Note: the PDK is modified. The flow below ran on IHP SG13G2 with a modified .lib file, in which the cells' delays, pin capacitances and power were randomly rescaled. The results are therefore not those of the original IHP SG13G2. The other PDK files (.lef, .gds, wire RC) are unchanged.

`src/rtl/display_pkg.sv`:
```
// Shared constants, scan-state encoding and anode polarity helper for the
// multiplexed 7-segment display scanner.
package display_pkg;

    localparam int unsigned DIGIT_W = 4;
    localparam int unsigned SEG_W   = 7;

    typedef enum logic [1:0] {
        IDLE,
        BLANK,
        SHOW
    } scan_state_t;

    // Electrical level for one anode given its logical enable.
    function automatic logic anode_level(input logic on, input bit active_low);
        return active_low ? ~on : on;
    endfunction

endpackage

```
`src/rtl/scan_prescaler.sv`:
```
// Digit-slot counter: runs 0..PRESCALE-1 while enabled, held at 0 otherwise,
// with strobes for the last dead-time cycle and the end of the slot.
module scan_prescaler #(
    parameter int unsigned PRESCALE  = 50000,
    parameter int unsigned BLANK_CYC = 16
) (
    input  logic clk,
    input  logic rst,
    input  logic run,
    output logic tc,
    output logic blank_end
);

    localparam int unsigned CW = (PRESCALE > 1) ? $clog2(PRESCALE) : 1;

    logic [CW-1:0] cnt;

    always_ff @(posedge clk or posedge rst) begin
        if (rst) begin
            cnt <= '0;
        end else if (!run) begin
            cnt <= '0;
        end else if (tc) begin
            cnt <= '0;
        end else begin
            cnt <= cnt + 1'b1;
        end
    end

    always_comb begin
        tc        = (cnt == CW'(PRESCALE - 1));
        blank_end = (cnt == CW'(BLANK_CYC - 1));
    end

endmodule

```
`src/rtl/display_scan_ctrl.sv`:
```
// Time-multiplexed scan controller: shadows the multi-digit value, steps a
// one-hot anode through the digits with dead time and leading-zero blanking.
module display_scan_ctrl
    import display_pkg::*;
#(
    parameter int unsigned DIGITS           = 4,
    parameter int unsigned PRESCALE         = 50000,
    parameter int unsigned BLANK_CYC        = 16,
    parameter bit          ANODE_ACTIVE_LOW = 1'b1
) (
    input  logic                        clk,
    input  logic                        rst,
    input  logic                        en,
    input  logic [DIGIT_W*DIGITS-1:0]   value,
    input  logic                        load,
    input  logic [DIGITS-1:0]           dp_mask,
    input  logic                        lz_blank,
    output logic [DIGIT_W-1:0]          dig_val,
    output logic [DIGITS-1:0]           anode,
    output logic                        dp,
    output logic                        seg_blank,
    output logic                        load_ack,
    output logic                        frame_tick
);

    localparam int unsigned IW = (DIGITS > 1) ? $clog2(DIGITS) : 1;
    localparam int unsigned VW = DIGIT_W * DIGITS;
    localparam logic [IW-1:0] LAST = IW'(DIGITS - 1);

    scan_state_t        state;
    logic [IW-1:0]      idx;
    logic [IW-1:0]      idx_inc;
    logic [IW-1:0]      entry_idx;
    logic [VW-1:0]      disp;
    logic [VW-1:0]      pend;
    logic [VW-1:0]      src_val;
    logic [VW-1:0]      new_disp;
    logic [DIGITS-1:0]  disp_dp;
    logic [DIGITS-1:0]  pend_dp;
    logic [DIGITS-1:0]  src_dp;
    logic [DIGITS-1:0]  new_dp;
    logic [DIGITS-1:0]  anode_off;
    logic [DIGITS-1:0]  anode_sel;
    logic [DIGIT_W-1:0] entry_nib;
    logic               entry_dp;
    logic               entry_blank;
    logic               pend_valid;
    logic               run;
    logic               tc;
    logic               blank_end;
    logic               boundary;
    logic               do_xfer;

    assign run = en && (state != IDLE);

    scan_prescaler #(
        .PRESCALE  (PRESCALE),
        .BLANK_CYC (BLANK_CYC)
    ) u_prescaler (
        .clk       (clk),
        .rst       (rst),
        .run       (run),
        .tc        (tc),
        .blank_end (blank_end)
    );

    // Digit attributes are latched on BLANK entry from the display value that
    // will hold for the coming slot, so a frame-boundary transfer is seen at once.
    always_comb begin
        idx_inc   = (idx == LAST) ? '0 : idx + 1'b1;
        entry_idx = (state == IDLE) ? '0 : idx_inc;
        boundary  = en && ((state == IDLE) || ((state == SHOW) && tc && (idx == LAST)));
        src_val   = load ? value : pend;
        src_dp    = load ? dp_mask : pend_dp;
        do_xfer   = boundary && (load || pend_valid);
        new_disp  = do_xfer ? src_val : disp;
        new_dp    = do_xfer ? src_dp : disp_dp;
        entry_nib   = new_disp[DIGIT_W*entry_idx +: DIGIT_W];
        entry_dp    = new_dp[entry_idx];
        entry_blank = lz_blank && (entry_idx != '0)
                      && ((new_disp >> (DIGIT_W*entry_idx)) == '0);
        for (int unsigned i = 0; i < DIGITS; i++) begin
            anode_off[i] = anode_level(1'b0, ANODE_ACTIVE_LOW);
            anode_sel[i] = anode_level(idx == IW'(i), ANODE_ACTIVE_LOW);
        end
    end

    always_ff @(posedge clk or posedge rst) begin
        if (rst) begin
            state      <= IDLE;
            idx        <= '0;
            disp       <= '0;
            disp_dp    <= '0;
            pend       <= '0;
            pend_dp    <= '0;
            pend_valid <= 1'b0;
            anode      <= {DIGITS{ANODE_ACTIVE_LOW}};
            dig_val    <= '0;
            dp         <= 1'b0;
            seg_blank  <= 1'b1;
            load_ack   <= 1'b0;
            frame_tick <= 1'b0;
        end else begin
            load_ack   <= 1'b0;
            frame_tick <= 1'b0;

            if (!en) begin
                state     <= IDLE;
                idx       <= '0;
                anode     <= anode_off;
                dig_val   <= '0;
                dp        <= 1'b0;
                seg_blank <= 1'b1;
            end else begin
                case (state)
                    IDLE: begin
                        state     <= BLANK;
                        idx       <= '0;
                        dig_val   <= entry_nib;
                        dp        <= entry_dp;
                        seg_blank <= entry_blank;
                    end
                    BLANK: begin
                        if (blank_end) begin
                            state <= SHOW;
                            anode <= anode_sel;
                        end
                    end
                    SHOW: begin
                        if (tc) begin
                            state      <= BLANK;
                            idx        <= idx_inc;
                            anode      <= anode_off;
                            dig_val    <= entry_nib;
                            dp         <= entry_dp;
                            seg_blank  <= entry_blank;
                            frame_tick <= (idx == LAST);
                        end
                    end
                    default: state <= IDLE;
                endcase
            end

            if (do_xfer) begin
                disp       <= src_val;
                disp_dp    <= src_dp;
                pend_valid <= 1'b0;
                load_ack   <= 1'b1;
            end else if (load) begin
                pend       <= value;
                pend_dp    <= dp_mask;
                pend_valid <= 1'b1;
            end
        end
    end

endmodule

```
`config.mk`:
```
export PLATFORM = ihp-sg13g2
export DESIGN_NAME = display_scan_ctrl
export DESIGN_NICKNAME = d
export VERILOG_FILES = /design/src/rtl/display_pkg.sv /design/src/rtl/scan_prescaler.sv /design/src/rtl/display_scan_ctrl.sv
export SDC_FILE = /design/constraint.sdc
export NUM_CORES = 1
export LEC_CHECK = 0
export BUFFER_PORTS_ARGS = -buffer_cell sg13g2_buf_4
export CELL_PAD_IN_SITES_DETAIL_PLACEMENT = 0
export CELL_PAD_IN_SITES_GLOBAL_PLACEMENT = 1
export CORE_MARGIN = 20
export CORE_UTILIZATION = 52
export DETAILED_ROUTE_END_ITERATION = 10
export LIB_FILES = /design/modified/sg13g2_stdcell_typ_1p20V_25C.lib
export PLACE_DENSITY = 0.93
export SYNTH_ARGS = -nofsm -noshare
export SYNTH_HDL_FRONTEND = slang
export SYNTH_SLANG_ARGS = --single-unit
```
`constraint.sdc`:
```
create_clock -name clk -period 1.9 [get_ports clk]
set_input_delay 0 -clock clk [delete_from_list [all_inputs] [get_ports clk]]
set_output_delay 0 -clock clk [all_outputs]
set_load 0.1 [all_outputs]
```
`ihp-sg13g2_excerpts/config.mk`:
```
# Some lines of ihp-sg13g2/config.mk
# The design's config.mk overrides what is set with ?=.
export DONT_USE_CELLS += \
sg13g2_lgcp_1 \
sg13g2_sighold \
sg13g2_slgcp_1 \
sg13g2_dfrbp_2
export IO_PLACER_V ?= Metal2
export IO_PLACER_H ?= Metal3
export CORE_MARGIN ?= 17.5
export PLACE_DENSITY ?= 0.65
export MIN_ROUTING_LAYER    ?= Metal2
export MAX_ROUTING_LAYER    ?= Metal5
```
`ihp-sg13g2_excerpts/tech.lef`:
```
# Some lines of ihp-sg13g2/lef/sg13g2_tech.lef
LAYER Metal2
  TYPE ROUTING ;
  DIRECTION VERTICAL ;
  PITCH 0.48 ;
  WIDTH 0.20 ;
END Metal2
LAYER Metal3
  TYPE ROUTING ;
  DIRECTION HORIZONTAL ;
  PITCH 0.42 ;
  WIDTH 0.20 ;
END Metal3
LAYER Metal4
  TYPE ROUTING ;
  DIRECTION VERTICAL ;
  PITCH 0.48 ;
  WIDTH 0.20 ;
END Metal4
LAYER Metal5
  TYPE ROUTING ;
  DIRECTION HORIZONTAL ;
  PITCH 0.42 ;
  WIDTH 0.20 ;
END Metal5
# Some lines of ihp-sg13g2/lef/sg13g2_stdcell.lef
SITE CoreSite
  CLASS CORE ;
  SIZE 0.48 BY 3.78 ;
END CoreSite
```
`ihp-sg13g2_excerpts/setRC.tcl`:
```
# Some lines of ihp-sg13g2/setRC.tcl
# Resistance in kohm and capacitance in pF, per um of wire. Final timing uses extracted values instead.
set_layer_rc -layer Metal2 -resistance 2.53519E-03 -capacitance 1.69121E-04
set_layer_rc -layer Metal3 -resistance 1.54329E-03 -capacitance 1.82832E-04
set_layer_rc -layer Metal4 -resistance 6.31424E-04 -capacitance 1.66454E-04
set_layer_rc -layer Metal5 -resistance 6.84051E-04 -capacitance 8.57431E-05
set_wire_rc -signal -resistance 2.07259E-03 -capacitance 1.73072E-04
set_wire_rc -clock -resistance 2.48603E-03 -capacitance 1.44812E-04
```
`ihp-sg13g2_excerpts/modified/cells.lib`:
```
/* modified .lib: these are not the original PDK's values */
/* Excerpt of the modified library that the flow read. Cells: for some kinds of gate, the type with
   the most total area after synthesis of the first run. It also covers part of the worst setup path
   after synthesis of the first run. Delay tables are given for some arcs of that path, cut to the
   rows and columns near its slews and loads. Of an arc's conditions, only those that set its delay
   on the path are kept. The other tables are samples, cut to their first index points. Everything
   else is left out. */
/* /design/modified/sg13g2_stdcell_typ_1p20V_25C.lib (modified) */
library (sg13g2_stdcell_typ_1p20V_25C) {
  delay_model : table_lookup;
  capacitive_load_unit (1,pf);
  leakage_power_unit : "1pW";
  time_unit : "1ns";
  voltage_unit : "1V";
  nom_voltage : 1.2;
  power_lut_template (POWER_7x7ds1) {
    variable_1 : input_transition_time;
    variable_2 : total_output_net_capacitance;
  }
  lu_table_template (TIMING_DELAY_7x7ds1) {
    variable_1 : input_net_transition;
    variable_2 : total_output_net_capacitance;
  }
  power_lut_template (passive_POWER_7x1ds1) {
    variable_1 : input_transition_time;
  }
  cell (sg13g2_a21oi_1) {
    area : 9.072;
    cell_leakage_power : 46.9356;
    pin (Y) {
      direction : "output";
      function : "!((A1*A2)+B1)";
      max_capacitance : 0.3;
    }
    pin (A1) {
      direction : "input";
      capacitance : 0.0029235;
      rise_capacitance : 0.00289634;
      fall_capacitance : 0.00295066;
    }
    pin (A2) {
      direction : "input";
      capacitance : 0.00295801;
      rise_capacitance : 0.00300295;
      fall_capacitance : 0.00291307;
    }
    pin (B1) {
      direction : "input";
      capacitance : 0.00279194;
      rise_capacitance : 0.00286034;
      fall_capacitance : 0.00272356;
    }
  }
  cell (sg13g2_a221oi_1) {
    area : 14.5152;
    pin (Y) {
      direction : "output";
      function : "!((A1*A2)+(B1*B2)+C1)";
      max_capacitance : 0.3;
      timing () {
        related_pin : "B2";
        timing_sense : negative_unate;
        timing_type : combinational;
        when : "(A1 * !A2 * B1 * !C1)";
        cell_fall (TIMING_DELAY_7x7ds1) {
          index_1 ("0.0186, 0.0966, 0.174");
          index_2 ("0.001, 0.0234, 0.039");
          values ( \
            "0.0409071, 0.118537, 0.17134", \
            "0.0656056, 0.149338, 0.202554", \
            "0.0823485, 0.176075, 0.231287" \
          );
        }
      }
    }
    pin (A1) {
      direction : "input";
      capacitance : 0.00287755;
      rise_capacitance : 0.00285301;
      fall_capacitance : 0.00290209;
    }
    pin (A2) {
      direction : "input";
      capacitance : 0.0029124;
      rise_capacitance : 0.00295924;
      fall_capacitance : 0.00286556;
    }
    pin (B1) {
      direction : "input";
      capacitance : 0.00283679;
      rise_capacitance : 0.00282872;
      fall_capacitance : 0.00284486;
    }
    pin (B2) {
      direction : "input";
      capacitance : 0.00292997;
      rise_capacitance : 0.00299269;
      fall_capacitance : 0.00286726;
    }
    pin (C1) {
      direction : "input";
      capacitance : 0.00277022;
      rise_capacitance : 0.00284537;
      fall_capacitance : 0.00269508;
    }
  }
  cell (sg13g2_and2_1) {
    area : 9.072;
    cell_leakage_power : 78.4377;
    pin (X) {
      direction : "output";
      function : "(A*B)";
      max_capacitance : 0.3;
    }
    pin (A) {
      direction : "input";
      capacitance : 0.0030765;
      rise_capacitance : 0.00307869;
      fall_capacitance : 0.0030743;
    }
    pin (B) {
      direction : "input";
      capacitance : 0.00306871;
      rise_capacitance : 0.00313329;
      fall_capacitance : 0.00300412;
    }
  }
  cell (sg13g2_and3_1) {
    area : 12.7008;
    pin (X) {
      direction : "output";
      function : "(A*B*C)";
      max_capacitance : 0.3;
      timing () {
        related_pin : "B";
        timing_sense : positive_unate;
        timing_type : combinational;
        cell_rise (TIMING_DELAY_7x7ds1) {
          index_1 ("0.0186, 0.0966");
          index_2 ("0.001, 0.0234");
          values ( \
            "0.0911764, 0.160606", \
            "0.119399, 0.189491" \
          );
        }
      }
    }
    pin (A) {
      direction : "input";
      capacitance : 0.00306822;
      rise_capacitance : 0.00305961;
      fall_capacitance : 0.00307682;
    }
    pin (B) {
      direction : "input";
      capacitance : 0.00304244;
      rise_capacitance : 0.0030934;
      fall_capacitance : 0.00299147;
    }
    pin (C) {
      direction : "input";
      capacitance : 0.0030522;
      rise_capacitance : 0.0031177;
      fall_capacitance : 0.0029867;
    }
  }
  cell (sg13g2_buf_1) {
    area : 7.2576;
    cell_leakage_power : 54.0553;
    pin (X) {
      direction : "output";
      function : "A";
      max_capacitance : 0.3;
      timing () {
        related_pin : "A";
        timing_sense : positive_unate;
        timing_type : combinational;
        cell_rise (TIMING_DELAY_7x7ds1) {
          index_1 ("0.0186, 0.0966, 0.174");
          index_2 ("0.001, 0.0234");
          values ( \
            "0.0342936, 0.0795673", \
            "0.0572523, 0.102967", \
            "0.0716137, 0.117838" \
          );
        }
      }
    }
    pin (A) {
      direction : "input";
      capacitance : 0.00239919;
      rise_capacitance : 0.00243029;
      fall_capacitance : 0.00236809;
    }
  }
  cell (sg13g2_dfrbpq_1) {
    area : 48.9888;
    cell_leakage_power : 347.151;
    pin (Q) {
      direction : "output";
      function : "IQ";
      max_capacitance : 0.3;
      timing () {
        related_pin : "CLK";
        timing_sense : non_unate;
        timing_type : rising_edge;
        cell_fall (TIMING_DELAY_7x7ds1) {
          index_1 ("0.0186, 0.0966");
          index_2 ("0.001, 0.0234");
          values ( \
            "0.0941138, 0.127562", \
            "0.117055, 0.15058" \
          );
        }
      }
    }
    pin (CLK) {
      direction : "input";
      capacitance : 0.00312974;
      rise_capacitance : 0.00335537;
      fall_capacitance : 0.0028665;
      internal_power () {
        rise_power (passive_POWER_7x1ds1) {
          index_1 ("0.0186, 0.0966, 0.174");
          values ( \
            "0.013919, 0.0134322, 0.0134655" \
          );
        }
      }
    }
    pin (D) {
      direction : "input";
      capacitance : 0.00160417;
      rise_capacitance : 0.00159277;
      fall_capacitance : 0.00161558;
    }
    pin (RESET_B) {
      direction : "input";
      capacitance : 0.00574793;
      rise_capacitance : 0.00575915;
      fall_capacitance : 0.00573857;
    }
    ff (IQ,IQN) {
      clear : "RESET_B'";
      clocked_on : "CLK";
      next_state : "D";
    }
  }
  cell (sg13g2_inv_1) {
    area : 5.4432;
    cell_leakage_power : 22.0511;
    pin (Y) {
      direction : "output";
      function : "!(A)";
      max_capacitance : 0.3;
    }
    pin (A) {
      direction : "input";
      capacitance : 0.00341227;
      rise_capacitance : 0.00347385;
      fall_capacitance : 0.00335069;
    }
  }
  cell (sg13g2_inv_4) {
    area : 10.8864;
    pin (Y) {
      direction : "output";
      function : "!(A)";
      max_capacitance : 1.2;
      timing () {
        related_pin : "A";
        timing_sense : negative_unate;
        timing_type : combinational;
        cell_rise (TIMING_DELAY_7x7ds1) {
          index_1 ("0.0186, 0.0966, 0.174");
          index_2 ("0.001, 0.0936, 0.156");
          values ( \
            "0.0093576, 0.0472694, 0.071577", \
            "0.017397, 0.0710214, 0.0962696", \
            "0.0212637, 0.0897904, 0.118073" \
          );
        }
      }
    }
    pin (A) {
      direction : "input";
      capacitance : 0.0133531;
      rise_capacitance : 0.0135925;
      fall_capacitance : 0.0131136;
    }
  }
  cell (sg13g2_mux2_1) {
    area : 18.144;
    cell_leakage_power : 86.2186;
    pin (X) {
      direction : "output";
      function : "(!S*A0)+(S*A1)";
      max_capacitance : 0.3;
      timing () {
        related_pin : "S";
        timing_sense : negative_unate;
        timing_type : combinational;
        when : "(A0 * !A1)";
        cell_fall (TIMING_DELAY_7x7ds1) {
          index_1 ("0.0186, 0.0966, 0.174");
          index_2 ("0.001, 0.0234");
          values ( \
            "0.141379, 0.208778", \
            "0.175432, 0.242757", \
            "0.197131, 0.264336" \
          );
        }
      }
      internal_power () {
        related_pin : "S";
        rise_power (POWER_7x7ds1) {
          index_1 ("0.0186, 0.0966, 0.174");
          index_2 ("0.001, 0.0234");
          values ( \
            "0.0167013, 0.0174016", \
            "0.0165332, 0.017198", \
            "0.0164758, 0.0170103" \
          );
        }
      }
    }
    pin (A0) {
      direction : "input";
      capacitance : 0.00291958;
      rise_capacitance : 0.00296416;
      fall_capacitance : 0.00287498;
    }
    pin (A1) {
      direction : "input";
      capacitance : 0.00302884;
      rise_capacitance : 0.00307325;
      fall_capacitance : 0.00298444;
    }
    pin (S) {
      direction : "input";
      capacitance : 0.00530283;
      rise_capacitance : 0.00535142;
      fall_capacitance : 0.00525423;
    }
  }
  cell (sg13g2_nand2_1) {
    area : 7.2576;
    cell_leakage_power : 34.1232;
    pin (Y) {
      direction : "output";
      function : "!(A*B)";
      max_capacitance : 0.3;
      timing () {
        related_pin : "A";
        timing_sense : negative_unate;
        timing_type : combinational;
        cell_rise (TIMING_DELAY_7x7ds1) {
          index_1 ("0.0186, 0.0966");
          index_2 ("0.001, 0.0234, 0.039");
          values ( \
            "0.0149939, 0.0573278, 0.0858634", \
            "0.0288457, 0.0854786, 0.115032" \
          );
        }
      }
    }
    pin (A) {
      direction : "input";
      capacitance : 0.0024819;
      rise_capacitance : 0.00251777;
      fall_capacitance : 0.00244603;
    }
    pin (B) {
      direction : "input";
      capacitance : 0.00256118;
      rise_capacitance : 0.00266259;
      fall_capacitance : 0.00245977;
    }
  }
  cell (sg13g2_nor2_1) {
    area : 7.2576;
    cell_leakage_power : 29.0232;
    pin (Y) {
      direction : "output";
      function : "!(A+B)";
      max_capacitance : 0.3;
    }
    pin (A) {
      direction : "input";
      capacitance : 0.00328393;
      rise_capacitance : 0.00325315;
      fall_capacitance : 0.00331471;
    }
    pin (B) {
      direction : "input";
      capacitance : 0.00315258;
      rise_capacitance : 0.00323219;
      fall_capacitance : 0.00307297;
    }
  }
  cell (sg13g2_nor3_2) {
    area : 16.3296;
    pin (Y) {
      direction : "output";
      function : "!(A+B+C)";
      max_capacitance : 0.6;
      timing () {
        related_pin : "B";
        timing_sense : negative_unate;
        timing_type : combinational;
        cell_rise (TIMING_DELAY_7x7ds1) {
          index_1 ("0.0186, 0.0966, 0.174");
          index_2 ("0.001, 0.0468");
          values ( \
            "0.0575808, 0.239762", \
            "0.0794268, 0.265654", \
            "0.0923864, 0.288961" \
          );
        }
      }
    }
    pin (A) {
      direction : "input";
      capacitance : 0.00622047;
      rise_capacitance : 0.00614942;
      fall_capacitance : 0.00629151;
    }
    pin (B) {
      direction : "input";
      capacitance : 0.00621194;
      rise_capacitance : 0.00621016;
      fall_capacitance : 0.00621372;
    }
    pin (C) {
      direction : "input";
      capacitance : 0.0060176;
      rise_capacitance : 0.0062026;
      fall_capacitance : 0.00583258;
    }
  }
  cell (sg13g2_o21ai_1) {
    area : 9.072;
    cell_leakage_power : 50.656;
    pin (Y) {
      direction : "output";
      function : "!((A1+A2)*B1)";
      max_capacitance : 0.3;
      timing () {
        related_pin : "A1";
        timing_sense : negative_unate;
        timing_type : combinational;
        cell_rise (TIMING_DELAY_7x7ds1) {
          index_1 ("0.0186, 0.0966");
          index_2 ("0.001, 0.0234, 0.039");
          values ( \
            "0.0461206, 0.154303, 0.228379", \
            "0.0657903, 0.176662, 0.250934" \
          );
        }
      }
      internal_power () {
        related_pin : "B1";
        rise_power (POWER_7x7ds1) {
          index_1 ("0.0186, 0.0966, 0.174");
          index_2 ("0.001, 0.0234");
          values ( \
            "0.00284813, 0.00371182", \
            "0.0025902, 0.00331488", \
            "0.00283957, 0.00307161" \
          );
        }
      }
    }
    pin (A1) {
      direction : "input";
      capacitance : 0.00367499;
      rise_capacitance : 0.00377596;
      fall_capacitance : 0.00357402;
    }
    pin (A2) {
      direction : "input";
      capacitance : 0.00364125;
      rise_capacitance : 0.00384502;
      fall_capacitance : 0.00343749;
    }
    pin (B1) {
      direction : "input";
      capacitance : 0.0034985;
      rise_capacitance : 0.00359659;
      fall_capacitance : 0.00340041;
    }
  }
  cell (sg13g2_or3_1) {
    area : 12.7008;
    cell_leakage_power : 58.523;
    pin (X) {
      direction : "output";
      function : "(A+B+C)";
      max_capacitance : 0.3;
    }
    pin (A) {
      direction : "input";
      capacitance : 0.00210133;
      rise_capacitance : 0.0021099;
      fall_capacitance : 0.00209276;
    }
    pin (B) {
      direction : "input";
      capacitance : 0.00204738;
      rise_capacitance : 0.00207715;
      fall_capacitance : 0.00201761;
    }
    pin (C) {
      direction : "input";
      capacitance : 0.00194649;
      rise_capacitance : 0.00202451;
      fall_capacitance : 0.00186849;
    }
  }
  cell (sg13g2_or4_1) {
    area : 14.5152;
    pin (X) {
      direction : "output";
      function : "(A+B+C+D)";
      max_capacitance : 0.3;
      timing () {
        related_pin : "A";
        timing_sense : positive_unate;
        timing_type : combinational;
        cell_fall (TIMING_DELAY_7x7ds1) {
          index_1 ("0.0186, 0.0966");
          index_2 ("0.001, 0.0234, 0.039");
          values ( \
            "0.173282, 0.254162, 0.29235", \
            "0.197634, 0.278494, 0.317351" \
          );
        }
      }
    }
    pin (A) {
      direction : "input";
      capacitance : 0.00209616;
      rise_capacitance : 0.00210683;
      fall_capacitance : 0.00208549;
    }
    pin (B) {
      direction : "input";
      capacitance : 0.00202269;
      rise_capacitance : 0.00205112;
      fall_capacitance : 0.00199427;
    }
    pin (C) {
      direction : "input";
      capacitance : 0.00199616;
      rise_capacitance : 0.00203745;
      fall_capacitance : 0.00195487;
    }
    pin (D) {
      direction : "input";
      capacitance : 0.00192965;
      rise_capacitance : 0.00201412;
      fall_capacitance : 0.00184519;
    }
  }
  cell (sg13g2_xor2_1) {
    area : 14.5152;
    cell_leakage_power : 70.2305;
    pin (X) {
      direction : "output";
      function : "(A^B)";
      max_capacitance : 0.3;
      timing () {
        related_pin : "A";
        timing_sense : non_unate;
        timing_type : combinational;
        cell_rise (TIMING_DELAY_7x7ds1) {
          index_1 ("0.0186, 0.0966, 0.174");
          index_2 ("0.001, 0.0234, 0.039");
          values ( \
            "0.0475682, 0.15444, 0.227637", \
            "0.0707451, 0.181251, 0.254686", \
            "0.0849285, 0.20382, 0.27787" \
          );
        }
      }
    }
    pin (A) {
      direction : "input";
      capacitance : 0.00608999;
      rise_capacitance : 0.00616247;
      fall_capacitance : 0.00601749;
    }
    pin (B) {
      direction : "input";
      capacitance : 0.00544375;
      rise_capacitance : 0.00552978;
      fall_capacitance : 0.00535772;
    }
  }
}
```
(results with the modified .lib)
# ---- Word-level counts from Yosys, hierarchy flattened
# Cells that the tools add are included.
dict set report word_totals {
  ff_bits 73
  input_bits 25
}
dict set report op_classes {
  add_sub_neg 2
  order_cmp 1
  n_eq_ne 11
  shift 2
  n_mux 36
  n_bitwise 4
  n_reduce_logical 18
}
# cell count
set ops {}
lappend ops {{2-to-1 mux 16 bit} 4}
lappend ops {{2-to-1 mux 4 bit} 7}
lappend ops {{adder 16 x 1 -> 16 bit (second input constant)} 1}
lappend ops {{== test 16 bit (second input constant)} 1}
lappend ops {{== test 16 x 4 -> 1 bit (second input constant)} 1}
lappend ops {{logical NOT 16 bit} 1}
lappend ops {{case mux 4 bit (2 select lines)} 2}
lappend ops {{variable part select 16 x 5 -> 4 bit} 1}
lappend ops {{>> shifter 16 x 4 -> 16 bit} 1}
lappend ops {{2-to-1 mux 2 bit} 7}
lappend ops {{2-to-1 mux 1 bit} 11}
lappend ops {{logical AND 1 bit} 7}
lappend ops {{== test 2 bit (second input constant)} 3}
lappend ops {{!= test 3 x 1 -> 1 bit (second input constant)} 2}
lappend ops {{!= test 3 bit (second input constant)} 2}
lappend ops {{case mux 2 bit (3 select lines)} 1}
lappend ops {{nonzero test 2 bit} 3}
lappend ops {{== test 2 x 1 -> 1 bit (second input constant)} 2}
lappend ops {{logical NOT 2 bit} 2}
lappend ops {{inverter 1 bit} 4}
lappend ops {{case mux 1 bit (2 select lines)} 2}
lappend ops {{case mux 2 bit (2 select lines)} 1}
lappend ops {{AND reduction 2 bit} 2}
lappend ops {{less-than comparator 2 x 3 -> 1 bit (second input constant)} 1}
lappend ops {{other kinds (4)} 5}

# ---- Longest topological paths before layout
# Gate-level depths: netlist of the first run.
dict set report logic_depth {
  ltp_word 13
  depth_mapped 10
  mapped_depth_nobuf 8
}

# ---- Cells and area by module
# Synthesis of the first run repeated with hierarchy kept, for this count alone.
dict set report unflattened {
  hier_cells 345
  hier_area_um2 6961.8
}
# module instances cells_each area_per_inst_um2 seq_area_each_um2
set by_module_without_submodules {}
lappend by_module_without_submodules {display_scan_ctrl 1 263 5503.0 2792.4}
lappend by_module_without_submodules {scan_prescaler 1 82 1458.8 783.8}

# ---- Worst setup path before layout of the first run
# OpenSTA, ideal clock, no wires.
dict set report synth_path {
  path_kind {register -> register}
  start {register u_prescaler.cnt[4]}
  end {register seg_blank}
  arrival_ns 0.983
  required_ns 1.815
  path_slack_ns 0.832
  stages_incl_launch_ff 9
  period_less_slack_ns 1.068
  cell_sequence {dfrbpq_1 > or4_1 > nor3_2 > a21oi_2 > inv_4 > mux2_1 > a21oi_1 > and3_1 > a221oi_1}
}
dict set report synth_between {
  elab_chain_cells 13
  word_cells_on_any_way 15
}
# item line
set synth_lines {}
lappend synth_lines {{start: declaration} scan_prescaler.sv:16} ;# logic [CW-1:0] cnt;
lappend synth_lines {{start signal: assignment} scan_prescaler.sv:26} ;# cnt <= cnt + 1'b1;
lappend synth_lines {{== test 16 bit *} scan_prescaler.sv:31} ;# tc = (cnt == CW'(PRESCALE - 1));
lappend synth_lines {{logical AND 1 bit * (2 in a row)} display_scan_ctrl.sv:72} ;# boundary = en && ((state == IDLE) || ((state == SHOW) && tc && (idx == LAST)));
lappend synth_lines {{logical OR 1 bit *} display_scan_ctrl.sv:72}
lappend synth_lines {{logical AND 1 bit *} display_scan_ctrl.sv:72}
lappend synth_lines {{logical AND 1 bit *} display_scan_ctrl.sv:75} ;# do_xfer = boundary && (load || pend_valid);
lappend synth_lines {{2-to-1 mux 16 bit *} --}
lappend synth_lines {{net new_disp[2]} display_scan_ctrl.sv:37} ;# logic [VW-1:0] new_disp;
lappend synth_lines {{>> shifter 16 x 4 -> 16 bit *} display_scan_ctrl.sv:81} ;# && ((new_disp >> (DIGIT_W*entry_idx)) == '0);
lappend synth_lines {{logical NOT 16 bit *} display_scan_ctrl.sv:81}
lappend synth_lines {{logical AND 1 bit *} display_scan_ctrl.sv:81}
lappend synth_lines {{2-to-1 mux 1 bit} display_scan_ctrl.sv:130} ;# if (tc) begin
lappend synth_lines {{case mux 1 bit (2 select lines) *} display_scan_ctrl.sv:115} ;# case (state)
lappend synth_lines {{2-to-1 mux 1 bit *} display_scan_ctrl.sv:107} ;# if (!en) begin
lappend synth_lines {{end signal: assignment} display_scan_ctrl.sv:121} ;# seg_blank <= entry_blank;
lappend synth_lines {{end signal: assignment} display_scan_ctrl.sv:136} ;# seg_blank <= entry_blank;
lappend synth_lines {{end: declaration} display_scan_ctrl.sv:21} ;# output logic seg_blank,
# Mark *: on every way through the listed nets, which the timed path passes. The rest lies on a longest branch. The select of a mux whose other input is x is not followed.
# A chain may end at the register's enable or synchronous reset.

# ---- Worst setup path after layout of the first run
# Ends and elaborated chain as after synthesis.

# ---- The excerpt's cells in the synthesized netlist of the first run
# cell count area_um2
set synth_cell_usage {}
lappend synth_cell_usage {dfrbpq_1 73 3576.2}
lappend synth_cell_usage {mux2_1 37 671.3}
lappend synth_cell_usage {o21ai_1 41 372.0}
lappend synth_cell_usage {nor2_1 37 268.5}
lappend synth_cell_usage {nand2_1 35 254.0}
lappend synth_cell_usage {a21oi_1 25 226.8}
lappend synth_cell_usage {inv_1 25 136.1}
lappend synth_cell_usage {xor2_1 9 130.6}
lappend synth_cell_usage {buf_1 15 108.9}
lappend synth_cell_usage {and2_1 8 72.6}
lappend synth_cell_usage {a221oi_1 4 58.1}
lappend synth_cell_usage {or3_1 4 50.8}
lappend synth_cell_usage {or4_1 3 43.5}
lappend synth_cell_usage {nor3_2 2 32.7}
lappend synth_cell_usage {and3_1 2 25.4}
lappend synth_cell_usage {inv_4 1 10.9}
lappend synth_cell_usage {{types not in the excerpt (17)} 71 838.0}
lappend synth_cell_usage {{all cells} 392 6876.3}

# ---- Worst setup path after synthesis of the first run, arc by arc
# OpenSTA, ideal clock, no wires.
dict set report synth_launch {
  path_kind {register -> register}
  launch_clk_at_ns 0.0000
}
# cell pins edges in_slew_ns load_pF cell_delay_ns out_arrival_ns
set synth_path_arcs {}
lappend synth_path_arcs {dfrbpq_1 {CLK -> Q} {rise -> fall} 0.0000 0.0135 0.1073 0.1073}
lappend synth_path_arcs {or4_1 {A -> X} {fall -> fall} 0.0308 0.0115 0.2150 0.3224}
lappend synth_path_arcs {nor3_2 {B -> Y} {fall -> rise} 0.0644 0.0085 0.1006 0.4229}
lappend synth_path_arcs {a21oi_2 {A1 -> Y} {rise -> fall} 0.0896 0.0372 0.1219 0.5448}
lappend synth_path_arcs {inv_4 {A -> Y} {fall -> rise} 0.1097 0.0332 0.0376 0.5824}
lappend synth_path_arcs {mux2_1 {S -> X} {rise -> fall} 0.0311 0.0045 0.1575 0.7398}
lappend synth_path_arcs {a21oi_1 {A2 -> Y} {fall -> rise} 0.0406 0.0069 0.0805 0.8203}
lappend synth_path_arcs {and3_1 {B -> X} {rise -> rise} 0.0700 0.0030 0.1160 0.9363}
lappend synth_path_arcs {a221oi_1 {B2 -> Y} {rise -> fall} 0.0305 0.0016 0.0468 0.9832}
dict set report synth_path_end {
  arrival_ns 0.9832
  required_ns 1.8149
  path_slack_ns 0.8318
}

(results with the modified .lib)
==> summary.txt, run 1 <==
Synthesis-to-layout area growth -> 20.26%
Metal3 WL -> 5.710 mm
Final setup TNS -> 0 ps
Final Cycle Share -> 0.6872
CTS tree -> built
Iter 0 DRT Violations -> 223
Mapped cell area -> 0.006877 sq mm
Skew-Pair Late Insertion Delay -> 230 ps
Share of cells above drive strength 1 -> 0.1207
Netlist cell types -> 33
Die H -> 155.0 um
WHS -> 85.34 ps
Drt first pass iters -> 4
Antenna Nets Post-Route -> 0
Core ar. -> 0.01258 sq mm
Sink Count -> 73
Root Driver -> buf_4
Commonest non-fill, non-tap cells in the layout -> dfrbpq_1 (73), o21ai_1 (41), nor2_1 (37), mux2_1 (37), buf_4 (37)
Htree depth -> 4
Antenna violations before repair -> 0
Tapcells -> 0
Via density -> 6.317
Avg WL per Cell -> 25.65 um
Syn Inst Count -> 392
Routed Metal4 length -> 263 um
Setup Buffers After CTS -> 0
Failing checks -> fanout limit
N_diodes -> 0
Fmax achieved -> 0.7659 GHz
Worst Setup End Kind -> flip-flop
Largest net degree at the start of global routing -> 17
Worst slew pin tran -> 250.7 ps
Final Hold Fails -> 0
Syn avg cell area -> 17.54 sq um
First-pass GRT wire length -> 19.89 mm
Via count -> 3089
Max-fanout violation count -> 1
Slew headroom -> 0.9000
Final HPWL DP -> 9.411 mm
Final #Nets -> 509
Placed Cells -> 444
Starting Density -> 0.5468
RSZ-0062 raised after global routing -> no
Global-route usage over all layers -> 0.07353
Vias in the first global route -> 3212
PortBufs -> 36
VDD IR max -> 5529 uV
Num CTS Buffers -> 17
Metal2 Wirelength -> 6.553 mm
Rows -> 29
Sequential-to-total area share from yosys stat -> 0.5201
Final Setup Violations -> 0
Drt total wl -> 12.54 mm
WS Path Type -> reg2reg
Min Tclk post-route -> 1306 ps
DR DRC count -> 0
Tot Pwr -> 4724 uW
GPL Wtd Cong -> 0.4955
P_leak -> 0.1732 uW
Crit path DAT -> 1450 ps
Hold WC Path Type -> in2reg
Post-cts sizing count -> 0
Ys Warns -> 1
Synth Register Bits -> 73
Clock slew at reported path FFs -> 20 ps
Commonest non-fill, non-tap cell in the layout -> dfrbpq_1
Worst EP required -> 2050 ps
Synth Net Count -> 417
Final global-route overflow total -> 0
Die width -> 155.0 um
Slew Limit Fails -> 0
Clock tree buffer depth -> 2
Setup Skew -> 4.220 ps
# hold bufs at CTS -> 21
Total I/O pin count -> 37
Power Density -> 571.2 mW/mm^2
Main synth FF type -> dfrbpq_1
Max cap viols -> 0
Status -> complete, but fails checks
Die Area -> 0.02402 sq mm
Non-Filler Instances -> 489
Critical path peak fanout -> 8
Startpoint Class -> flip-flop
worst paths after layout:
check / start / to / slack (ps) / depth (start not counted)
max: u_prescaler.cnt[4] / seg_blank / 590 / 9
max in group asynchronous: rst / u_prescaler.cnt[10] / 1160 / 6
max reg2reg: u_prescaler.cnt[4] / seg_blank / 590 / 9
min: value[10] / disp[10] / 90 / 4
min reg2reg: disp[9] / disp[9] / 180 / 2
min in group asynchronous: rst / pend[4] / 220 / 3
logic make-up (layout without fill, tap and decap cells):
kind of cell,count (synthesis),count (layout),share of synthesized area
buf+inv,43,140,0.04195
flops,73,73,0.5201
compound gates,78,78,0.1089
simple gates,143,143,0.1831
mux,40,40,0.1143
xor+xnor,15,15,0.03166
state kept, by name, summed over array words and instances (netlist names):
name             flops
disp                16
pend                16
u_prescaler.cnt     16
anode                4
dig_val              4
disp_dp              4
pend_dp              4
idx                  2
state                2
dp                   1
frame_tick           1
load_ack             1
pend_valid           1
seg_blank            1
critical path, cell delays in order, from the launching register on:
cell,delay (ps)
dfrbpq_1,120
or4_1,230
nor3_2,110
a21oi_2,90
inv_4,30
buf_1,140
mux2_1,210
a21oi_1,110
and3_1,130
a221oi_1,50
synthesized netlist by cell type, types with 3 or more instances:
library cell	instances	area, sq um
dfrbpq_1	73	3576
mux2_1	37	671.3
xnor2_1	6	87.09
and2_1	8	72.58
nand3_1	5	45.36
or4_1	3	43.55
nand2b_1	3	27.22
buf_1	15	108.9
a221oi_1	4	58.06
nor3_1	12	108.9
a21oi_1	25	226.8
xor2_1	9	130.6
nor2_1	37	268.5
a22oi_1	6	65.09
o21ai_1	41	372.0
nand2_1	35	254.0
mux4_1	3	114.3
nand4_1	4	43.55
nor4_1	6	65.32
or3_1	4	50.80
nor2b_1	14	127.0
inv_1	25	136.1
final cells by class:
type,instances,area (sq um)
clock inverter,7,38.10
inverter,26,147.0
multi-input combinational,276,3012
clock buffer,17,391.9
timing repair buffer,90,1105
sequential,73,3576
fill,623,4306
power breakdown:
group / switching (uW) / internal [uW]
sequential: 64.1 / 2860
combinational: 239 / 323
clock: 451 / 790
total: 753 / 3970
stage by stage:
stage | setup WS [ps] | cell area [sq um] | utilization
after floorplan | 831.8 | 6877 | -
after global placement | 662.6 | 7497 | 0.5962
after detailed placement | 601.5 | 7497 | 0.5962
after CTS | 612.7 | 8270 | 0.6576
after global routing | 513.4 | 8270 | 0.6576
final | 594.3 | 8270 | 0.6576
per-layer routing:
metal / share of wire / track usage / vias up
Metal2: 0.52 / 0.1846 / 1418
Metal5: 0.0012 / 0 / -
Metal3: 0.46 / 0.1170 / 54
Metal4: 0.021 / 0.0007707 / 4
Metal1: - / - / 1613
(Power assumes the default switching activity.)
==> run 2, diff against run 1 <==
--- a/config.mk
+++ b/config.mk
@@ -5,14 +5,15 @@
 export SDC_FILE = /design/constraint.sdc
 export NUM_CORES = 1
 export LEC_CHECK = 0
+export ABC_AREA = 1
 export BUFFER_PORTS_ARGS = -buffer_cell sg13g2_buf_4
 export CELL_PAD_IN_SITES_DETAIL_PLACEMENT = 0
 export CELL_PAD_IN_SITES_GLOBAL_PLACEMENT = 1
 export CORE_MARGIN = 20
-export CORE_UTILIZATION = 52
+export CORE_UTILIZATION = 41
 export DETAILED_ROUTE_END_ITERATION = 10
 export LIB_FILES = /design/modified/sg13g2_stdcell_typ_1p20V_25C.lib
-export PLACE_DENSITY = 0.93
+export PLACE_DENSITY = 0.83
 export SYNTH_ARGS = -nofsm -noshare
 export SYNTH_HDL_FRONTEND = slang
 export SYNTH_SLANG_ARGS = --single-unit
==> constraint.sdc (replaced) <==
create_clock -name clk -period 1.14 [get_ports clk]
set_input_delay 0 -clock clk [delete_from_list [all_inputs] [get_ports clk]]
set_output_delay 0 -clock clk [all_outputs]
set_load 0.1 [all_outputs]
(results with the modified .lib)
==> run 2 against run 1 <==
  * The run still ends with fanout limit unresolved
  * Clock-buffer cell count is the same
  * Final area rose by 3.2%
  * Critical path depth grew 5
  * Cell count grew 27%
  * Maximum frequency is 18% higher
  * Synthesized cell count grew 26%
  * Utilization fell by 13 points
  * Combinational power rose to 5.0 times the previous value
  * Clock power grew 68%
  * Clock skew up 1.4 ps
  * Global-route usage down 1.1 points
  * Worst setup slack worse by 560 ps
==> summary.txt, run 2 <==
Status -> complete, but fails checks
Failing checks -> fanout limit
Starting Density -> 0.4259 (-0.1209)
Hold WC Path Type -> in2reg
Yosys top cell area share -> 0.5232 (+0.003158)
Commonest non-fill, non-tap cell in the layout -> nand2_1
Critical path peak fanout -> 5 (-3)
Slowest stage cell, crit path -> dfrbpq_2
Worst r2r src -> u_prescaler.cnt[1]
Metal3 WL -> 5.216 mm (-8.7%)
Via density -> 5.434 (-14%)
Drt total wl -> 12.45 mm (-0.74%)
Regs by FF count -> disp: 16 flops, pend: 16 flops, u_prescaler.cnt: 16 flops
Antenna Nets Post-Route -> 0 (unchanged)
Setup Skew -> 5.585 ps (+1.365 ps)
Die width -> 169.1 um (+9.1%)
Largest cells by area after synthesis -> dfrbpq_1 (52%), nand2_1 (13%), nand3_1 (8.2%)
HP Start -> lz_blank
VDD IR max -> 26950 uV (+390%)
Final Cycle Share -> 0.9678 (+0.2806)
Count leader, synth -> nand2_1
Power Density -> 1265 mW/mm^2 (+120%)
Crit path DAT -> 1260 ps (-190 ps)
Sequential-to-total area share from yosys stat -> 0.5232 (+0.003158)
Final #Nets -> 642 (+26%)
CTS tree -> built
Clock tree buffer depth -> 2 (unchanged)
Worst slew pin tran -> 260.0 ps (+9.266 ps)
Htree depth -> 4 (unchanged)
Vias in the first global route -> 3374 (+5.0%)
Routed Metal4 length -> 252 um (-4.2%)
PortBufs -> 36 (unchanged)
Hold Path Cell Cnt -> 12 (+8)
Antenna violations before repair -> 0 (unchanged)
Max-fanout violation count -> 1 (unchanged)
Reg2reg end -> u_prescaler.cnt[15]
Synthesis-to-layout area growth -> 24.85%
Ys Warns -> 1 (unchanged)
Max cap viols -> 0 (unchanged)
FF-to-FF setup slack -> 40 ps (-560 ps)
Buffer and inverter count on the worst path -> 2 (unchanged)
Via count -> 3380 (+9.4%)
Synth Register Bits -> 73 (unchanged)
Startpoint Class -> flip-flop
N_diodes -> 0 (unchanged)
Slew Limit Fails -> 0 (unchanged)
Main synth FF type -> dfrbpq_1
Share of cells above drive strength 1 -> 0.1254 (+0.004748)
Commonest non-fill, non-tap cells in the layout -> nand2_1 (125), inv_1 (105), dfrbpq_1 (71)
Final Hold Fails -> 0 (unchanged)
Die H -> 169.1 um (+9.1%)
WHS -> 61.57 ps (-23.77 ps)
Delay-heaviest family, CP -> simple AND/OR/NAND/NOR gates
R2r worst-path depth -> 14 (+5)
Final global-route overflow total -> 0 (unchanged)
Worst path cell trace -> nand3_1 > nor2_2 > nand3_1 > nor2_2 > nand3_1 > nor2_2 > nand3_1 > nor2_2 > nand2_2 > inv_2 > nand2_2 > nand2_2 > nand3_1 > inv_1
Num CTS Buffers -> 17 (unchanged)
Root Driver -> buf_4
Tot Pwr -> 10800 uW (+130%)
GPL Wtd Cong -> 0.4761 (-3.9%)
CP dominant cell by count -> nand3_1
Iter 0 DRT Violations -> 157 (-30%)
Die Area -> 0.02860 sq mm (+19%)
RSZ-0062 raised after global routing -> yes
Final Setup Violations -> 0 (unchanged)
Core ar. -> 0.01605 sq mm (+28%)
Worst EP required -> 1300 ps (-750 ps)
Hold Path End -> seg_blank
DR DRC count -> 0 (unchanged)
Skew-Pair Late Insertion Delay -> 230 ps (about the same)
P_leak -> 0.2809 uW (+62%)
WS Path Type -> reg2reg
Clock slew at reported path FFs -> 20 ps (about the same)
Crit-path max cell delay -> 110 ps (-120 ps)
Syn Inst Count -> 494 (+26%)
Tapcells -> 0 (unchanged)
Netlist cell types -> 21 (-36%)
Total I/O pin count -> 37 (unchanged)
Commonest cells in the netlist -> nand2_1 (127), inv_1 (98), dfrbpq_1 (73), nand3_1 (62), o21ai_1 (58)
Post-synth top area cell -> dfrbpq_1
Drt first pass iters -> 4 (unchanged)
Final HPWL DP -> 9.269 mm (-1.5%)
Mapped cell area -> 0.006835 sq mm (-0.61%)
Rows -> 33 (+14%)
Avg WL per Cell -> 20.01 um (-22%)
Worst Setup End Kind -> flip-flop
Metal2 Wirelength -> 6.973 mm (+6.4%)
Slew headroom -> 0.8963 (-0.003695)
Syn avg cell area -> 13.84 sq um (-21%)
Sink Count -> 73 (unchanged)
Fmax achieved -> 0.9064 GHz (+18%)
Synth Net Count -> 519 (+24%)
Largest net degree at the start of global routing -> 17 (unchanged)
Min Tclk post-route -> 1103 ps (-202.4 ps)
First-pass GRT wire length -> 20.25 mm (+1.8%)
Global-route usage over all layers -> 0.06223 (-0.01131)
[run 2: cell count changes after synthesis, moves of 12 or more]
cell / previous run / this run
nand3_1: 5 / 62
nor3_1: 12 / 0
nor2_1: 37 / 7
nor2b_1: 14 / 0
inv_1: 25 / 98
nand2_1: 35 / 127
mux2_1: 37 / 2
a21oi_1: 25 / 2
o21ai_1: 41 / 58
nand2b_1: 3 / 30
[run 2: routing by layer]
metal	GRT usage	share of wire	vias up
Metal5	0	0.00056	-
Metal3	0.09662	0.42	56
Metal4	0	0.020	2
Metal2	0.1598	0.56	1482
Metal1	-	-	1840
[run 2: area by class of cell]
cell class | count | area, sq um
fill | 931 | 7513
sequential | 73 | 3580
multi-input combinational | 309 | 2624
timing repair buffer | 117 | 1359
inverter | 99 | 540.7
clock buffer | 17 | 391.9
clock inverter | 7 | 38.10
[run 2: repair_timing]
item,CTS,global route
gates resized for setup,0,12
hold buffers,25,0
setup buffers,0,19
hold endpoints to repair,46,0
endpoints found under the setup margin,0,5
[run 2: kinds of logic after synthesis]
logic type             count (synthesis)  synth area share
muxes                                  2          0.005309
and+or+nand+nor                      246            0.2955
DFF                                   73            0.5232
AOI/OAI and AO/OA                     61           0.08150
buffers and inverters                112           0.09450
[run 2: how the worst max path moves through the flow]
stage	from	end	cells after the start
after global routing	u_prescaler.cnt[1]	u_prescaler.cnt[15]	14
after global placement	u_prescaler.cnt[0]	seg_blank	18
after floorplan	u_prescaler.cnt[0]	u_prescaler.cnt[15]	14
final	u_prescaler.cnt[1]	u_prescaler.cnt[15]	14
after CTS	u_prescaler.cnt[1]	seg_blank	18
after detailed placement	u_prescaler.cnt[1]	u_prescaler.cnt[15]	14
[run 2: power breakdown]
part / internal (uW) / switching (uW)
Sequential: 5700 / 205
Combinational: 1130 / 1680
Clock: 1320 / 764
Total: 8140 / 2650
[run 2: metrics by stage]
step,area [sq um],std cells,util,worst slack (ps),TNS [ps]
after floorplan,6835,494,-,210.4,0
after global placement,7526,554,0.4690,94.03,0
after detailed placement,7526,554,0.4690,79.92,0
after CTS,8364,603,0.5213,56.00,0
after global routing,8533,622,0.5318,-47.79,-178.0
final,8533,622,0.5318,36.74,0
[run 2: worst register-to-register path, stage delays in order (launching register included)]
cell and delay (ps):
dfrbpq_2 110, nand3_1 90, nor2_2 100, nand3_1 90, nor2_2 80, nand3_1 100, nor2_2 90, nand3_1 110
nor2_2 80, nand2_2 60, inv_2 20, nand2_2 30, nand2_2 20, nand3_1 40, inv_1 20
==> run 3, diff against run 2 <==
--- a/config.mk
+++ b/config.mk
@@ -5,15 +5,15 @@
 export SDC_FILE = /design/constraint.sdc
 export NUM_CORES = 1
 export LEC_CHECK = 0
-export ABC_AREA = 1
 export BUFFER_PORTS_ARGS = -buffer_cell sg13g2_buf_4
 export CELL_PAD_IN_SITES_DETAIL_PLACEMENT = 0
 export CELL_PAD_IN_SITES_GLOBAL_PLACEMENT = 1
 export CORE_MARGIN = 20
-export CORE_UTILIZATION = 41
+export CORE_UTILIZATION = 44
 export DETAILED_ROUTE_END_ITERATION = 10
 export LIB_FILES = /design/modified/sg13g2_stdcell_typ_1p20V_25C.lib
 export PLACE_DENSITY = 0.83
 export SYNTH_ARGS = -nofsm -noshare
 export SYNTH_HDL_FRONTEND = slang
+export SYNTH_HIERARCHICAL = 1
 export SYNTH_SLANG_ARGS = --single-unit
(results with the modified .lib)
==> run 3 against run 2 <==
  * The flow finishes with violations (fanout limit, setup timing)
  * Routed wire length down 1.3%
  * Cell count down 19%
  * Hold slack better by 86 ps
  * Worst setup slack worse by 240 ps
  * Sequential cell count unchanged
  * Via count down 12%
  * Final area up 4.4%
  * Die area down 3.9%
  * Critical path type unchanged
  * Critical endpoint is now seg_blank
==> summary.txt, run 3 <==
Status -> complete, but fails checks
Failing checks -> fanout limit, setup timing
Worst path cell trace -> and4_1 > nand3_1 > nor2_2 > nand3_1 > a221oi_1 > buf_2 > mux2_2 > nor4_2 > a221oi_1 > nor4_1 > a221oi_1
Via count -> 2987 (-12%)
Starting Density -> 0.4594 (+0.03347)
Power Density -> 932.4 mW/mm^2 (-26%)
Crit-path max cell delay -> 210 ps (+100 ps)
Via density -> 5.962 (+9.7%)
Largest family of logic cells by synthesized area -> multiplexers
Die Area -> 0.02748 sq mm (-3.9%)
Regs by FF count -> disp: 16 flops, pend: 16 flops, u_prescaler/cnt: 16 flops
Drt total wl -> 12.29 mm (-1.3%)
Tapcells -> 0 (unchanged)
Min Tclk post-route -> 1345 ps (+242.1 ps)
Compound-Gate Fraction of Synth Area -> 0.05446 (-0.02704)
Sequential-to-total area share from yosys stat -> 0.5137 (-0.009540)
Worst slew pin tran -> 222.8 ps (-37.25 ps)
Total I/O pin count -> 37 (unchanged)
Largest net degree at the start of global routing -> 17 (unchanged)
Hold WC Path Type -> in2reg
Setup Skew -> 10.11 ps (+4.523 ps)
Slew headroom -> 0.9112 (+0.01486)
Ys Warns -> 4 (+3)
Reg area -> 0.003580 sq mm (unchanged)
Netlist cell types -> 39 (+86%)
Fmax achieved -> 0.7433 GHz (-18%)
Drt first pass iters -> 4 (unchanged)
Die H -> 165.8 um (-2.0%)
Startpoint Class -> flip-flop
CTS tree -> built
Commonest non-fill, non-tap cells in the layout -> buf_1 (72), dfrbpq_1 (71), mux2_1 (49)
Count leader, synth -> dfrbpq_1
Syn avg cell area -> 20.18 sq um (+46%)
Simple-gate share of the synthesized area -> 0.1665 (-0.1289)
Largest cells by area after synthesis -> dfrbpq_1 (51%), mux2_1 (13%), nor2_1 (4.1%)
Commonest non-fill, non-tap cell in the layout -> buf_1
CP dominant cell by count -> a221oi_1
Layout Utilization -> 0.5876 (+0.05587)
Worst Setup End Kind -> flip-flop
Worst r2r src -> u_prescaler/cnt[0]
Synthesis-to-layout area growth -> 27.91%
Worst EP required -> 1290 ps (about the same)
Final global-route overflow total -> 0 (unchanged)
VDD IR max -> 14170 uV (-47%)
Min setup slack post-route -> -205.4 ps (-242.1 ps)
Max-fanout violation count -> 1 (unchanged)
Rows -> 32 (-3.0%)
Clock slew at reported path FFs -> 20 ps (about the same)
Avg WL per Cell -> 24.52 um (+23%)
Fill count -> 767 (-18%)
XOR/XNOR share of the synthesized area -> 0.02502 (+0.02502)
Commonest cells in the netlist -> dfrbpq_1 (73), mux2_1 (49), nor2_1 (39), a21oi_1 (19)
Post-DP Area -> 0.007809 sq mm (+3.8%)
R2r worst-path depth -> 11 (-3)
Yosys top cell area share -> 0.5137 (-0.009540)
Num CTS Buffers -> 17 (unchanged)
Root Driver -> buf_4
PortBufs -> 36 (unchanged)
Post-synth top area cell -> dfrbpq_1
Reg2reg end -> seg_blank
Clock tree buffer depth -> 2 (unchanged)
N_diodes -> 0 (unchanged)
Multi-input logic area -> 0.003090 sq mm (+18%)
Crit path DAT -> 1490 ps (+230 ps)
Final Cycle Share -> 1.180 (+0.2124)
Synth Net Count -> 370 (-29%)
Final instance area -> 0.008905 sq mm (+4.4%)
Htree depth -> 4 (unchanged)
Iter 0 DRT Violations -> 174 (+11%)
Mapped cell area -> 0.006962 sq mm (+1.9%)
RSZ-0062 raised after global routing -> yes
GPL Wtd Cong -> 0.4961 (+4.2%)
Max cap viols -> 0 (unchanged)
First-pass GRT wire length -> 20.20 mm (-0.21%)
Hold Path End -> state[0]
DR DRC count -> 0 (unchanged)
Syn Inst Count -> 345 (-30%)
Hold Path Cell Cnt -> 4 (-8)
Global-route usage over all layers -> 0.06303 (+0.0008018)
Main synth FF type -> dfrbpq_1
HP Start -> en
Final Setup Violations -> 26 (+26)
Final HPWL DP -> 9.094 mm (-1.9%)
Share of cells above drive strength 1 -> 0.2275 (+0.1021)
Final Hold Fails -> 0 (unchanged)
Slowest stage cell, crit path -> mux2_2
Multiplexer share of the synthesized area -> 0.1814 (+0.1761)
Antenna violations before repair -> 0 (unchanged)
FF-to-FF setup slack -> -210 ps (-240 ps)
Critical path peak fanout -> 6 (+1)
P_leak -> 0.2477 uW (-12%)
Synth Register Bits -> 73 (unchanged)
Antenna Nets Post-Route -> 0 (unchanged)
Core ar. -> 0.01515 sq mm (-5.6%)
Slew Limit Fails -> 0 (unchanged)
Die width -> 165.8 um (-2.0%)
WS Path Type -> reg2reg
Final #Nets -> 513 (-20%)
Sink Count -> 73 (unchanged)
Skew-Pair Late Insertion Delay -> 230 ps (about the same)
Vias in the first global route -> 3229 (-4.3%)
[run 3: cell types whose count changed after synthesis, sizes merged, moves of 16 or more]
cell,delta
nand3,-55
mux2,+60
inv,-83
nand2b,-23
nand2,-117
a21oi,+18
o21ai,-51
nor3,+16
nor2,+28
[run 3: worst max-delay path by stage]
| stage | cells after the start | start | endpoint |
|---|---|---|---|
| after floorplan | 12 | u_prescaler/cnt[2] | seg_blank |
| after global placement | 11 | u_prescaler/cnt[4] | seg_blank |
| after detailed placement | 11 | u_prescaler/cnt[2] | seg_blank |
| after CTS | 11 | u_prescaler/cnt[0] | seg_blank |
| after global routing | 11 | u_prescaler/cnt[0] | seg_blank |
| final | 11 | u_prescaler/cnt[0] | seg_blank |
[run 3: through the flow]
step	worst slack, ps	instances	hold slack (ps)	TNS [ps]	total power (uW)
final	-205.4	501	147.9	-2035	8303
after floorplan	-246.7	345	52.36	-2657	5743
after global routing	-268.6	501	138.8	-4122	8527
after global placement	-158.7	436	116.2	-1898	5984
after CTS	-169.0	497	142.5	-1420	8291
after detailed placement	-191.2	436	112.6	-2344	6001
[run 3: what timing repair did]
item / in CTS / in global routing
pin swaps: 9 / 7
setup buffers: 5 / 4
endpoints found under the hold margin: 36 / 0
cloned: 0 / 0
hold buffers: 24 / 0
endpoints found under the setup margin: 26 / 38
resized for setup: 11 / 16
[run 3: power breakdown]
group          total [uW]  switching, uW  internal (uW)
clock                2200            787           1420
combinational        1190            423            768
sequential           4910            105           4800
[run 3: logic make-up after synthesis]
family,after synthesis
simple gates,127
flops,73
mux,65
compound gates,37
buf+inv,31
xor+xnor,12
[run 3: critical path: cells and delay by family (launching register included)]
kind / cells / cell delay, ps
AO/OA/AOI/OAI: 3 / 240
buffers and inverters: 1 / 110
flip-flops: 1 / 110
multiplexers: 1 / 210
AND/OR/NAND/NOR: 6 / 600
[run 3: final cells by class]
class / instances / share of cell area
Clock buffer: 25 / 0.05053
Sequential cell: 73 / 0.4020
Inverter: 16 / 0.01141
Timing Repair Buffer: 139 / 0.1848
Clock inverter: 7 / 0.004279
Multi-Input combinational cell: 241 / 0.3470
[run 3: routing by layer]
metal,part of all wire,vias to the layer above,wire length (um),track usage
Metal5,0.0011,-,13,0
Metal4,0.018,2,226,0.0006496
Metal3,0.45,34,5513,0.1010
Metal2,0.53,1372,6532,0.1569
Metal1,-,1579,-,-
